$ cat src/rtl/lsu_pkg.sv
// Shared definitions for the load/store unit: funct3 encodings, FSM states and
// the request legality check used at accept time.
package lsu_pkg;

  localparam logic [2:0] F3_B  = 3'b000;
  localparam logic [2:0] F3_H  = 3'b001;
  localparam logic [2:0] F3_W  = 3'b010;
  localparam logic [2:0] F3_BU = 3'b100;
  localparam logic [2:0] F3_HU = 3'b101;

  typedef enum logic [2:0] {
    ST_IDLE,
    ST_RD,
    ST_CAP,
    ST_WR,
    ST_DONE
  } lsu_state_e;

  // Returns 1 when the op must be dropped with a trap: misaligned halfword or
  // word, unsigned store variants, or an unused funct3 encoding.
  function automatic logic is_misaligned(input logic       is_store,
                                         input logic [2:0] func3,
                                         input logic [1:0] off);
    logic bad;
    bad = 1'b0;
    case (func3)
      F3_B:    bad = 1'b0;
      F3_H:    bad = off[0];
      F3_W:    bad = (off != 2'b00);
      F3_BU:   bad = is_store;
      F3_HU:   bad = is_store | off[0];
      default: bad = 1'b1;
    endcase
    return bad;
  endfunction

endpackage

$ cat src/rtl/lsu_align.sv
// Combinational data alignment: load byte/half extraction with sign/zero
// extension, and store lane merge into the word read back from BRAM.
module lsu_align
  import lsu_pkg::*;
#(
  parameter int XLEN = 32
) (
  input  logic [2:0]      func3,
  input  logic [1:0]      off,
  input  logic [XLEN-1:0] rdata,
  input  logic [15:0]     wdata_lo,
  output logic [XLEN-1:0] load_data,
  output logic [XLEN-1:0] merge_data
);

  logic [XLEN-1:0] shifted;

  // Legal halfword offsets are 0 or 2, so one byte-granular shift serves both sizes.
  assign shifted = rdata >> {off, 3'b000};

  always_comb begin
    load_data = shifted;
    case (func3)
      F3_B:    load_data = {{(XLEN-8){shifted[7]}}, shifted[7:0]};
      F3_BU:   load_data = {{(XLEN-8){1'b0}}, shifted[7:0]};
      F3_H:    load_data = {{(XLEN-16){shifted[15]}}, shifted[15:0]};
      F3_HU:   load_data = {{(XLEN-16){1'b0}}, shifted[15:0]};
      default: load_data = shifted;
    endcase
  end

  for (genvar gi = 0; gi < XLEN/8; gi++) begin : g_lane
    localparam int LANE = gi;
    assign merge_data[LANE*8 +: 8] =
        (func3 == F3_B && off == 2'(LANE))       ? wdata_lo[7:0] :
        (func3 == F3_H && off[1] == 1'(LANE/2))  ? wdata_lo[(LANE%2)*8 +: 8] :
                                                   rdata[LANE*8 +: 8];
  end

endmodule

$ cat src/rtl/load_store_unit.sv
// Sequences one CPU load/store at a time onto a word-wide single-port BRAM,
// with read-modify-write for sub-word stores and a pipeline stall meanwhile.
module load_store_unit
  import lsu_pkg::*;
#(
  parameter int IDX_W = 10,
  parameter int XLEN  = 32
) (
  input  logic             clk,
  input  logic             rst_n,
  input  logic             req_valid,
  input  logic             req_is_store,
  input  logic [2:0]       req_func3,
  input  logic [XLEN-1:0]  req_addr,
  input  logic [XLEN-1:0]  req_wdata,
  output logic             stall,
  output logic             resp_valid,
  output logic [XLEN-1:0]  resp_rdata,
  output logic             trap_misalign,
  output logic [IDX_W-1:0] mem_idx,
  output logic             mem_re,
  input  logic [XLEN-1:0]  mem_rdata,
  output logic             mem_we,
  output logic [XLEN-1:0]  mem_wdata
);

  lsu_state_e      state_reg;
  logic            is_store_reg;
  logic [2:0]      func3_reg;
  logic [1:0]      off_reg;
  logic [15:0]     wdata_lo_reg;
  logic            req_illegal;
  logic [XLEN-1:0] load_data;
  logic [XLEN-1:0] merge_data;
  logic            unused_addr_hi;

  // Address bits above the BRAM index simply wrap.
  assign unused_addr_hi = ^req_addr[XLEN-1:IDX_W+2];

  assign req_illegal = is_misaligned(req_is_store, req_func3, req_addr[1:0]);

  assign stall = (state_reg == ST_IDLE && req_valid && !req_illegal) ||
                 (state_reg == ST_RD) || (state_reg == ST_CAP) || (state_reg == ST_WR);

  lsu_align #(.XLEN(XLEN)) u_align (
    .func3      (func3_reg),
    .off        (off_reg),
    .rdata      (mem_rdata),
    .wdata_lo   (wdata_lo_reg),
    .load_data  (load_data),
    .merge_data (merge_data)
  );

  always_ff @(posedge clk or negedge rst_n) begin
    if (!rst_n) begin
      state_reg     <= ST_IDLE;
      is_store_reg  <= 1'b0;
      func3_reg     <= 3'b000;
      off_reg       <= 2'b00;
      wdata_lo_reg  <= '0;
      resp_valid    <= 1'b0;
      resp_rdata    <= '0;
      trap_misalign <= 1'b0;
      mem_idx       <= '0;
      mem_re        <= 1'b0;
      mem_we        <= 1'b0;
      mem_wdata     <= '0;
    end else begin
      mem_re        <= 1'b0;
      mem_we        <= 1'b0;
      resp_valid    <= 1'b0;
      trap_misalign <= 1'b0;
      case (state_reg)
        ST_IDLE: begin
          if (req_valid) begin
            if (req_illegal) begin
              trap_misalign <= 1'b1;
            end else begin
              is_store_reg <= req_is_store;
              func3_reg    <= req_func3;
              off_reg      <= req_addr[1:0];
              wdata_lo_reg <= req_wdata[15:0];
              mem_idx      <= req_addr[IDX_W+1:2];
              mem_wdata    <= req_wdata;
              // Full-word stores skip the read; everything else needs the old word.
              if (req_is_store && req_func3 == F3_W) begin
                mem_we    <= 1'b1;
                state_reg <= ST_WR;
              end else begin
                mem_re    <= 1'b1;
                state_reg <= ST_RD;
              end
            end
          end
        end
        ST_RD: state_reg <= ST_CAP;
        ST_CAP: begin
          if (is_store_reg) begin
            mem_wdata <= merge_data;
            mem_we    <= 1'b1;
            state_reg <= ST_WR;
          end else begin
            resp_rdata <= load_data;
            resp_valid <= 1'b1;
            state_reg  <= ST_DONE;
          end
        end
        ST_WR: begin
          resp_valid <= 1'b1;
          state_reg  <= ST_DONE;
        end
        ST_DONE: state_reg <= ST_IDLE;
        default: state_reg <= ST_IDLE;
      endcase
    end
  end

endmodule

$ cat config.mk
export PLATFORM = ihp-sg13g2
export DESIGN_NAME = load_store_unit
export DESIGN_NICKNAME = d
export VERILOG_FILES = /design/src/rtl/lsu_pkg.sv /design/src/rtl/lsu_align.sv /design/src/rtl/load_store_unit.sv
export SDC_FILE = /design/constraint.sdc
export NUM_CORES = 1
export LEC_CHECK = 0
export ABC_AREA = 1
export BUFFER_PORTS_ARGS = -buffer_cell sg13g2_buf_2
export CORE_MARGIN = 25
export CORE_UTILIZATION = 32
export DETAILED_ROUTE_END_ITERATION = 6
export SKIP_CTS_REPAIR_TIMING = 1
export SLEW_MARGIN = 20
export SYNTH_ARGS = -nofsm -noshare
export SYNTH_HDL_FRONTEND = slang
export SYNTH_SLANG_ARGS = --single-unit
$ cat constraint.sdc
create_clock -name clk -period 1.5 [get_ports clk]
set_input_delay 0.075 -clock clk [delete_from_list [all_inputs] [get_ports clk]]
set_output_delay 0.075 -clock clk [all_outputs]
set_load 0.05 [all_outputs]
$ cat ihp-sg13g2_excerpts/config.mk
# Some lines of ihp-sg13g2/config.mk
# A value set with ?= is a default, which the design's own settings replace.
export DONT_USE_CELLS += \
sg13g2_lgcp_1 \
sg13g2_sighold \
sg13g2_slgcp_1 \
sg13g2_dfrbp_2
export IO_PLACER_V ?= Metal2
export IO_PLACER_H ?= Metal3
export CORE_MARGIN ?= 17.5
export PLACE_DENSITY ?= 0.65
export MIN_ROUTING_LAYER    ?= Metal2
export MAX_ROUTING_LAYER    ?= Metal5
$ cat ihp-sg13g2_excerpts/tech.lef
# Some lines of ihp-sg13g2/lef/sg13g2_tech.lef
LAYER Metal2
  TYPE ROUTING ;
  DIRECTION VERTICAL ;
  PITCH 0.48 ;
  WIDTH 0.20 ;
END Metal2
LAYER Metal3
  TYPE ROUTING ;
  DIRECTION HORIZONTAL ;
  PITCH 0.42 ;
  WIDTH 0.20 ;
END Metal3
LAYER Metal4
  TYPE ROUTING ;
  DIRECTION VERTICAL ;
  PITCH 0.48 ;
  WIDTH 0.20 ;
END Metal4
LAYER Metal5
  TYPE ROUTING ;
  DIRECTION HORIZONTAL ;
  PITCH 0.42 ;
  WIDTH 0.20 ;
END Metal5
# Some lines of ihp-sg13g2/lef/sg13g2_stdcell.lef
SITE CoreSite
  CLASS CORE ;
  SIZE 0.48 BY 3.78 ;
END CoreSite
$ cat ihp-sg13g2_excerpts/setRC.tcl
# Some lines of ihp-sg13g2/setRC.tcl
# Resistance in kohm and capacitance in pF, per um of wire. Final timing uses extracted values instead.
set_layer_rc -layer Metal2 -resistance 2.53519E-03 -capacitance 1.69121E-04
set_layer_rc -layer Metal3 -resistance 1.54329E-03 -capacitance 1.82832E-04
set_layer_rc -layer Metal4 -resistance 6.31424E-04 -capacitance 1.66454E-04
set_layer_rc -layer Metal5 -resistance 6.84051E-04 -capacitance 8.57431E-05
set_wire_rc -signal -resistance 2.07259E-03 -capacitance 1.73072E-04
set_wire_rc -clock -resistance 2.48603E-03 -capacitance 1.44812E-04
$ cat ihp-sg13g2_excerpts/cells.lib
/* An excerpt, not the whole library; the values are those that the flow read. It holds, for a
   selection of cell families, the type with the most instances after synthesis of the first run.
   Some cells of the worst setup path after synthesis of the first run are included. Delay tables
   are given for some arcs of that path. The other tables are samples, cut to their first index
   points. Other cells, attributes and tables are omitted. */
/* ihp-sg13g2/lib/sg13g2_stdcell_typ_1p20V_25C.lib */
library (sg13g2_stdcell_typ_1p20V_25C) {
  delay_model : table_lookup;
  capacitive_load_unit (1,pf);
  leakage_power_unit : "1pW";
  time_unit : "1ns";
  voltage_unit : "1V";
  nom_temperature : 25;
  nom_voltage : 1.2;
  operating_conditions (sg13g2_stdcell_typ_1p20V_25C) {
    process : 1;
    temperature : 25;
    voltage : 1.2;
  }
  power_lut_template (POWER_7x7ds1) {
    variable_1 : input_transition_time;
    variable_2 : total_output_net_capacitance;
  }
  lu_table_template (TIMING_DELAY_7x7ds1) {
    variable_1 : input_net_transition;
    variable_2 : total_output_net_capacitance;
  }
  power_lut_template (passive_POWER_7x1ds1) {
    variable_1 : input_transition_time;
  }
  cell (sg13g2_a21oi_1) {
    area : 9.072;
    cell_leakage_power : 114.477;
    pin (Y) {
      direction : "output";
      function : "!((A1*A2)+B1)";
    }
    pin (A1) {
      direction : "input";
      capacitance : 0.00301392;
    }
    pin (A2) {
      direction : "input";
      capacitance : 0.00304949;
    }
    pin (B1) {
      direction : "input";
      capacitance : 0.00287829;
    }
  }
  cell (sg13g2_buf_4) {
    area : 14.5152;
    pin (X) {
      direction : "output";
      function : "A";
      timing () {
        related_pin : "A";
        timing_sense : positive_unate;
        timing_type : combinational;
        cell_fall (TIMING_DELAY_7x7ds1) {
          index_1 ("0.0186, 0.0966, 0.174, 0.3294, 0.6408, 1.263, 2.5074");
          index_2 ("0.001, 0.0936, 0.156, 0.2592, 0.432, 0.72, 1.2");
          values ( \
            "0.0624446, 0.126646, 0.162059, 0.219971, 0.3164, 0.47678, 0.744084", \
            "0.0998451, 0.165055, 0.200625, 0.258456, 0.354944, 0.515315, 0.782426", \
            "0.124525, 0.191821, 0.227359, 0.285247, 0.381483, 0.541902, 0.809068", \
            "0.159644, 0.231784, 0.267445, 0.325087, 0.421314, 0.581694, 0.848629", \
            "0.206049, 0.287523, 0.324136, 0.381138, 0.476863, 0.636349, 0.903047", \
            "0.260422, 0.356317, 0.393672, 0.451581, 0.546171, 0.704788, 0.970741", \
            "0.316414, 0.433542, 0.476436, 0.536923, 0.632485, 0.792146, 1.05667" \
          );
        }
      }
    }
    pin (A) {
      direction : "input";
      capacitance : 0.00370215;
    }
  }
  cell (sg13g2_dfrbpq_1) {
    area : 48.9888;
    cell_leakage_power : 510.516;
    pin (Q) {
      direction : "output";
      function : "IQ";
      timing () {
        related_pin : "CLK";
        timing_sense : non_unate;
        timing_type : rising_edge;
        cell_fall (TIMING_DELAY_7x7ds1) {
          index_1 ("0.0186, 0.0966, 0.174, 0.3294, 0.6408, 1.263, 2.5074");
          index_2 ("0.001, 0.0234, 0.039, 0.0648, 0.108, 0.18, 0.3");
          values ( \
            "0.154285, 0.209118, 0.243731, 0.300859, 0.396453, 0.555453, 0.820278", \
            "0.191894, 0.246853, 0.281603, 0.338701, 0.434144, 0.593605, 0.857955", \
            "0.217177, 0.272107, 0.306819, 0.363899, 0.459339, 0.618299, 0.883161", \
            "0.253708, 0.308658, 0.343414, 0.400468, 0.495945, 0.654813, 0.919667", \
            "0.304544, 0.359502, 0.394272, 0.451322, 0.546755, 0.705678, 0.97054", \
            "0.373717, 0.428682, 0.463415, 0.520528, 0.615938, 0.774976, 1.03977", \
            "0.460282, 0.51517, 0.549932, 0.607023, 0.702482, 0.861511, 1.12629" \
          );
        }
      }
    }
    pin (CLK) {
      direction : "input";
      capacitance : 0.00276968;
      internal_power () {
        rise_power (passive_POWER_7x1ds1) {
          index_1 ("0.0186, 0.0966, 0.174");
          values ( \
            "0.0110468, 0.0106605, 0.0106869" \
          );
        }
      }
    }
    pin (D) {
      direction : "input";
      capacitance : 0.00141962;
    }
    pin (RESET_B) {
      direction : "input";
      capacitance : 0.00508666;
    }
    ff (IQ,IQN) {
      clear : "RESET_B'";
      clocked_on : "CLK";
      next_state : "D";
    }
  }
  cell (sg13g2_inv_1) {
    area : 5.4432;
    cell_leakage_power : 63.0032;
    pin (Y) {
      direction : "output";
      function : "!(A)";
    }
    pin (A) {
      direction : "input";
      capacitance : 0.00286745;
    }
  }
  cell (sg13g2_nand2_1) {
    area : 7.2576;
    cell_leakage_power : 81.2456;
    pin (Y) {
      direction : "output";
      function : "!(A*B)";
      internal_power () {
        related_pin : "B";
        rise_power (POWER_7x7ds1) {
          index_1 ("0.0186, 0.0966");
          index_2 ("0.001, 0.0234");
          values ( \
            "0.00191815, 0.00206323", \
            "0.00176814, 0.00192937" \
          );
        }
      }
    }
    pin (A) {
      direction : "input";
      capacitance : 0.00288593;
    }
    pin (B) {
      direction : "input";
      capacitance : 0.00297812;
    }
  }
  cell (sg13g2_nand2_2) {
    area : 10.8864;
    pin (Y) {
      direction : "output";
      function : "!(A*B)";
      timing () {
        related_pin : "A";
        timing_sense : negative_unate;
        timing_type : combinational;
        cell_rise (TIMING_DELAY_7x7ds1) {
          index_1 ("0.0186, 0.0966, 0.174, 0.3294, 0.6408, 1.263, 2.5074");
          index_2 ("0.001, 0.0468, 0.078, 0.1296, 0.216, 0.36, 0.6");
          values ( \
            "0.0204448, 0.0866931, 0.130066, 0.201709, 0.321519, 0.521535, 0.854174", \
            "0.0389719, 0.129352, 0.17423, 0.246253, 0.366263, 0.566894, 0.898911", \
            "0.0479238, 0.162963, 0.213153, 0.287989, 0.408361, 0.608127, 0.94122", \
            "0.0586559, 0.215349, 0.278572, 0.365618, 0.493871, 0.696396, 1.0294", \
            "0.0700427, 0.290943, 0.376267, 0.490198, 0.644725, 0.866484, 1.20814", \
            "0.0791267, 0.387389, 0.510154, 0.665455, 0.870482, 1.14542, 1.53377", \
            "0.0791996, 0.503868, 0.678895, 0.90381, 1.19155, 1.56492, 2.05927" \
          );
        }
      }
    }
    pin (A) {
      direction : "input";
      capacitance : 0.00559162;
    }
    pin (B) {
      direction : "input";
      capacitance : 0.00571313;
    }
  }
  cell (sg13g2_nor2_1) {
    area : 7.2576;
    cell_leakage_power : 82.9235;
    pin (Y) {
      direction : "output";
      function : "!(A+B)";
    }
    pin (A) {
      direction : "input";
      capacitance : 0.00304068;
    }
    pin (B) {
      direction : "input";
      capacitance : 0.00291906;
    }
  }
}
; ---- Use of the excerpt's cells after synthesis of the first run
[synth_cell_usage]
columns = lib_cell, n, total_area_um2
row1 = nand2_1, 177, 1284.6
row2 = nor2_1, 110, 798.3
row3 = dfrbpq_1, 103, 5045.8
row4 = a21oi_1, 68, 616.9
row5 = inv_1, 54, 293.9
row6 = nand2_2, 18, 196.0
row7 = buf_4, 11, 159.7
row8 = types not in the excerpt (21), 201, 2139.1
row9 = all cells, 742, 10534.3

; ---- Worst setup path after synthesis of the first run, arc by arc
; OpenSTA, ideal clock, no wires.
[synth_launch]
path_type = reg-to-reg
launch_clk_at_ns = 0.0000
[synth_arcs]
columns = lib_cell, pins, edge_in_out, input_slew_ns, load_pF, cell_delay_ns
row1 = dfrbpq_1, CLK to Q, rise to fall, 0.0000, 0.0116, 0.1712
row2 = nor2_1, A to Y, fall to rise, 0.0449, 0.0056, 0.0776
row3 = and3_2, A to X, rise to rise, 0.0692, 0.0054, 0.1431
row4 = nand2_1, B to Y, rise to fall, 0.0391, 0.0036, 0.0525
row5 = buf_4, A to X, fall to fall, 0.0393, 0.0352, 0.0962
row6 = nand2_2, A to Y, fall to rise, 0.0418, 0.0087, 0.0383
row7 = buf_8, A to X, rise to rise, 0.0398, 0.0323, 0.0784
row8 = buf_4, A to X, rise to rise, 0.0304, 0.0304, 0.1012
row9 = nand2_1, A to Y, rise to fall, 0.0474, 0.0031, 0.0479
row10 = nor2_1, A to Y, fall to rise, 0.0355, 0.0058, 0.0752
row11 = nor2_2, B to Y, rise to fall, 0.0692, 0.0014, 0.0328
[synth_path_end]
arrival_ns = 0.9145
required_time_ns = 1.3802
slack_ns = 0.4658

==> results.txt, run 1 <==
DRC violations left -> 0
Hold Path Class -> input port to register
Warnings, synthesis -> 1
P&R area growth vs syn -> 28.0%
Max-slew headroom -> 0.897
Root Driver -> buf_8
Crit Path Class -> register to register
WL final -> 29500 microns
Setup crit end -> resp_rdata[20]$_DFFE_PN0P_
worst hold slack -> 0.0377 ns
DR iter-0 viols -> 298
Critical Path RT -> 1.67 ns
Worst Setup SP -> off_reg[1]$_DFFE_PN0P_
Longest Clk Path Bufs -> 2
DRT Pass-1 Iters -> 5
Core Area -> 32100 sq um
Total GRT Usage -> 0.0719
Die Wd -> 231 microns
Seq/Total Area, Yosys -> 0.479
Clock transition at path regs -> 0.03 ns
run status -> complete, but fails checks
initial antenna violation count -> 0
Starting Density -> 0.328
failing checks -> max-fanout violations
clock sinks -> 103
# Taps -> 0
CP max FO -> 8
CTS tree -> built
# IOs -> 182
Ant. Diodes -> 0
synthesized area per cell -> 14.2 sq um
IO buf count -> 161
Final Skew -> 0.00663 ns
H-tree depth -> 4
CP Launch Type -> register
final hold violation count -> 0
hpwl dp -> 24800 microns
Worst setup EP type -> register
Syn Inst Count -> 742
number of global-route vias before repair -> 5916
Reg2Reg Launch Point -> off_reg[1]$_DFFE_PN0P_
syn_nets -> 845
CP peak stage delay -> 0.32 ns
power per cell area -> 1070 nW/um^2
share of layout cells above drive strength 1 -> 0.233
Area contributors post-synth -> dfrbpq_1 48%, nand2_1 12%, nor2_1 7.6%
Tmin final -> 1.35 ns
FMAX -> 0.739 GHz
global route total overflow -> 0
Avg WL per Cell -> 29.2 microns
crit-path cells -> nor2_2 -> nand2_1 -> nand3_1 -> a21oi_2 -> buf_1 -> a21oi_1
Synth Register Bits -> 103
pins over their fanout limit -> 1
leakage -> 1240 nW
fin. max-slew vios -> 0
FF-to-FF setup slack -> 0.15 ns
final setup TNS -> 0 ns
Final setup viols -> 0
Critical R2R Capture -> resp_rdata[20]$_DFFE_PN0P_
Fillers -> 2056
R2R cell count -> 6
largest net degree at the start of global routing -> 17
via count -> 5656
Die Ht -> 231 microns
post-synthesis cell type count -> 28
die area -> 53600 sq um
slowest CP cell -> dfrbpq_1
CTS Buf Count -> 17
Final Wtd Congestion -> 0.545
RSZ-0062 raised after global routing -> false
VDD IR max -> 28.3 mV
Synth area leader -> dfrbpq_1
global-route wire length before repair -> 42400 microns
Least-Margin Pin Slew -> 0.258 ns
later-pin clock latency in the skew report -> 0.30 ns
row cnt -> 47
ANT nets after route -> 0
post-route clock period utilization -> 0.902
worst path arrival time -> 1.52 ns
maxcap violations -> 0
Nets -> 1107
synthesized area -> 10500 sq um
Synth top area share -> 0.479
Vias/cell -> 5.59
## worst min path at each step
stage | from | end | slack, ns | cells past startpoint
floorplan | rst_n | func3_reg[0]$_DFFE_PN0P_ | 0.17 | 0
global placement | req_wdata[7] | wdata_lo_reg[7]$_DFFE_PN0P_ | 0.27 | 3
detailed placement | req_wdata[7] | wdata_lo_reg[7]$_DFFE_PN0P_ | 0.27 | 3
CTS | req_wdata[7] | wdata_lo_reg[7]$_DFFE_PN0P_ | -0.06 | 3
global route | req_wdata[29] | mem_wdata[29]$_DFFE_PN0P_ | 0.02 | 4
finish | req_wdata[29] | mem_wdata[29]$_DFFE_PN0P_ | 0.04 | 4
## logic make-up after synthesis
logic type             count (synthesis)  share of synthesized area
and+or+nand+nor                      412                      0.313
AOI/OAI and AO/OA                    111                      0.104
muxes                                 13                     0.0224
buffers and inverters                103                     0.0822
DFF                                  103                      0.479
## where the power goes
part	internal, mW	switching (mW)	total [mW]
registers	5.54	0.556	6.09
logic	1.82	4.05	5.88
clock network	1.61	0.827	2.44
total	8.98	5.44	14.4
## critical path: cells and delay by family, from the launching register on
family | cells | cell delay, ns
buf+inv | 1 | 0.20
simple gates | 3 | 0.40
compound gates | 2 | 0.31
flops | 1 | 0.32
## through the flow
step / util / power (mW) / worst slack (ns) / std cells / instance area (sq um)
4_1_cts: 0.403 / 14.4 / 0.129 / 976 / 12900
6_report: 0.420 / 14.4 / 0.147 / 1011 / 13500
3_3_place_gp: 0.378 / 11.9 / 0.197 / 950 / 12100
5_1_grt: 0.420 / 15.2 / 0.0321 / 1011 / 13500
3_5_place_dp: 0.378 / 12.0 / 0.149 / 950 / 12100
2_1_floorplan: - / 10.1 / 0.466 / 742 / 10500
## cell type report
type / instances / area [sq um] / share of cell area
timing repair buffer: 285 / 2660 / 0.197
sequential: 103 / 5050 / 0.374
clock inverter: 9 / 49.0 / 0.00363
multi-input combinational: 536 / 4620 / 0.343
clock buffer: 17 / 749 / 0.0556
inverter: 61 / 359 / 0.0266
## cells in the mapped netlist (all sizes together)
master and count:
a21o 3, a21oi 77, a221oi 4, a22oi 3, and2 1, and3 1, buf 42, dfrbpq 103
inv 61, mux2 13, nand2 195, nand2b 2, nand3 66, nor2 125, nor2b 19, nor3 2
o21ai 24, or2 1
## layout by cell type (no fill, tap or decap), types with 3 or more instances in the layout
master	n
a221oi_1	4
dlygate4sd3_1	32
nand2_2	18
inv_2	3
inv_1	63
o21ai_1	24
inv_4	4
nand3_1	66
a21oi_2	9
a22oi_1	3
nor2_1	110
nor2_2	15
mux2_1	13
buf_1	86
nor2b_1	19
a21oi_1	68
dfrbpq_1	103
buf_2	167
nand2_1	177
buf_16	16
a21o_1	3
## layer usage
metal	global-route usage	routed length, microns
Metal2	0.166	14600
Metal3	0.123	13800
Metal4	0.00313	1080
Metal5	0	0
No activity file was read; power rests on OpenSTA's default activity.
==> run 2, diff against run 1 <==
--- a/config.mk
+++ b/config.mk
@@ -10,6 +10,7 @@
 export CORE_MARGIN = 25
 export CORE_UTILIZATION = 32
 export DETAILED_ROUTE_END_ITERATION = 6
+export PLACE_DENSITY_LB_ADDON = 0.2
 export SKIP_CTS_REPAIR_TIMING = 1
 export SLEW_MARGIN = 20
 export SYNTH_ARGS = -nofsm -noshare
==> run 2 against run 1 <==
The run still ends with max-fanout violations unresolved. Cell area grew 1.3%. Flip-flop and latch count is the same. Total power shrank 0.26%. Critical path type is now input port to register. Highest routed layer unchanged.
==> results.txt, run 2 (synthesis gave the netlist of run 1 again) <==
Nets -> 1115 (+0.72%)
slowest CP cell -> dlygate4sd3_1
max layer used -> Metal4
Die Ht -> 231 microns (unchanged)
largest net degree at the start of global routing -> 17 (unchanged)
sequential share of power -> 0.422 (about the same)
CP peak stage delay -> 0.36 ns (+0.04 ns)
FMAX -> 0.753 GHz (+1.8%)
number of global-route vias before repair -> 5843 (-1.2%)
Hold Path Class -> input port to register
row cnt -> 47 (unchanged)
final hold violation count -> 0 (unchanged)
CP Launch Type -> input port
global-route wire length before repair -> 42700 microns (+0.68%)
# Taps -> 0 (unchanged)
Metal3 wire len -> 13500 microns (-2.1%)
Max-slew headroom -> 0.876 (-0.0210)
Metal2 wire length -> 15100 microns (+3.5%)
CP max FO -> 8 (unchanged)
CTS Buf Count -> 17 (unchanged)
Crit Path Class -> input port to register
post-route clock period utilization -> 0.886 (-0.0159)
Net Switching -> 5.37 mW (-1.2%)
H-tree depth -> 4 (unchanged)
WL final -> 29500 microns (-0.24%)
P&R area growth vs syn -> 29.7%
# IOs -> 182 (unchanged)
Clock transition at path regs -> 0.03 ns (about the same)
global route total overflow -> 0 (unchanged)
Final Skew -> 0.0223 ns (+0.0156 ns)
Least-Margin Pin Slew -> 0.311 ns (+0.0527 ns)
DRT Pass-1 Iters -> 4 (-1)
clock sinks -> 103 (unchanged)
ANT nets after route -> 0 (unchanged)
Root Driver -> buf_8
fin. max-slew vios -> 0 (unchanged)
WL Metal4 -> 784 microns (-28%)
crit-path cells -> dlygate4sd3_1 -> buf_2 -> nor2_1 -> nand3_1 -> nand2_1 -> nand2_1 -> nand2_2 -> buf_1 -> buf_1 -> nor2_1 -> nor2_2
Vias/cell -> 5.50 (-1.6%)
Tmin final -> 1.33 ns (-0.0239 ns)
clock power share -> 0.171 (about the same)
Fillers -> 2072 (+0.78%)
worst path arrival time -> 1.51 ns (about the same)
run status -> complete, but fails checks
leakage -> 1230 nW (-1.2%)
most common cell after layout, fill and taps aside -> nand2_1
via count -> 5608 (-0.85%)
VDD IR max -> 29.9 mV (+5.5%)
die area -> 53600 sq um (unchanged)
Final Wtd Congestion -> 0.541 (-0.73%)
hpwl dp -> 24700 microns (-0.46%)
Avg WL per Cell -> 28.9 microns (-1.0%)
Critical Path RT -> 1.68 ns (about the same)
failing checks -> max-fanout violations
DR iter-0 viols -> 288 (-3.4%)
Ant. Diodes -> 0 (unchanged)
RSZ-0062 raised after global routing -> false
sw frac -> 0.374 (-0.00338)
final setup TNS -> 0 ns (unchanged)
power per cell area -> 1050 nW/um^2 (-1.6%)
Longest Clk Path Bufs -> 2 (unchanged)
Total GRT Usage -> 0.0720 (+0.0000887)
initial antenna violation count -> 0 (unchanged)
Final setup viols -> 0 (unchanged)
IO buf count -> 161 (unchanged)
most frequent cells in the layout -> 177 x nand2_1, 165 x buf_2, 110 x nor2_1
pins over their fanout limit -> 1 (unchanged)
Die Wd -> 231 microns (unchanged)
maxcap violations -> 0 (unchanged)
Tot Pwr -> 14.4 mW (-0.26%)
later-pin clock latency in the skew report -> 0.31 ns (about the same)
DRC violations left -> 0 (unchanged)
Core Area -> 32100 sq um (unchanged)
Starting Density -> 0.328 (unchanged)
Worst setup EP type -> register
P_int -> 9.00 mW (+0.28%)
Comb pwr share -> 0.408 (about the same)
share of layout cells above drive strength 1 -> 0.232 (-0.00183)
CTS tree -> built
-- run 2: cell type report --
| type | count | area (sq um) | area share |
|---|---|---|---|
| Sequential cell | 103 | 5050 | 0.369 |
| Multi-Input combinational cell | 536 | 4620 | 0.338 |
| Timing Repair Buffer | 293 | 2840 | 0.208 |
| Clock buffer | 17 | 749 | 0.0548 |
| Inverter | 61 | 359 | 0.0263 |
| Clock inverter | 9 | 49.0 | 0.00358 |
-- run 2: power by group through the flow --
stage | logic (mW) | clock network (mW) | registers, mW
2_1_floorplan | 2.58 | 0 | 7.56
3_3_place_gp | 5.84 | 0 | 6.09
3_5_place_dp | 5.86 | 0 | 6.10
4_1_cts | 5.89 | 2.51 | 6.07
5_1_grt | 6.47 | 2.62 | 6.18
6_report | 5.86 | 2.45 | 6.06
-- run 2: metrics by stage --
| stage | util | worst slack, ns | cells | hold slack [ns] | instance area [sq um] |
|---|---|---|---|---|---|
| global placement | 0.378 | 0.206 | 950 | 0.263 | 12200 |
| global route | 0.425 | 0.0583 | 1019 | -0.00545 | 13700 |
| detailed placement | 0.378 | 0.176 | 950 | 0.266 | 12200 |
| CTS | 0.403 | 0.174 | 976 | -0.0623 | 13000 |
| finish | 0.425 | 0.171 | 1019 | 0.0000200 | 13700 |
| floorplan | - | 0.466 | 742 | 0.172 | 10500 |
-- run 2: path summary, 6_finish.rpt --
| path | start | endpoint | slack, ns | cells after the start |
|---|---|---|---|---|
| min | req_func3[1] | func3_reg[1]$_DFFE_PN0P_ | 0.00002 | 3 |
| min reg2reg | mem_wdata[26]$_DFFE_PN0P_ | mem_wdata[26]$_DFFE_PN0P_ | 0.29 | 2 |
| max | req_addr[0] | mem_wdata[1]$_DFFE_PN0P_ | 0.17 | 11 |
| max reg2reg | off_reg[1]$_DFFE_PN0P_ | mem_wdata[7]$_DFFE_PN0P_ | 0.20 | 8 |
| max in group asynchronous | rst_n | mem_wdata[5]$_DFFE_PN0P_ | 0.96 | 3 |
| min in group asynchronous | rst_n | resp_rdata[23]$_DFFE_PN0P_ | 0.18 | 2 |
-- run 2: layer usage --
metal / up-vias / global-route usage
Metal2: 2520 / 0.172
Metal5: - / 0
Metal4: 0 / 0.000562
Metal3: 89 / 0.120
Metal1: 2999 / -
-- run 2: critical path: cells and delay by family --
family	cells	cell delay [ns]
buffers and inverters	4	0.74
and+or+nand+nor	7	0.70
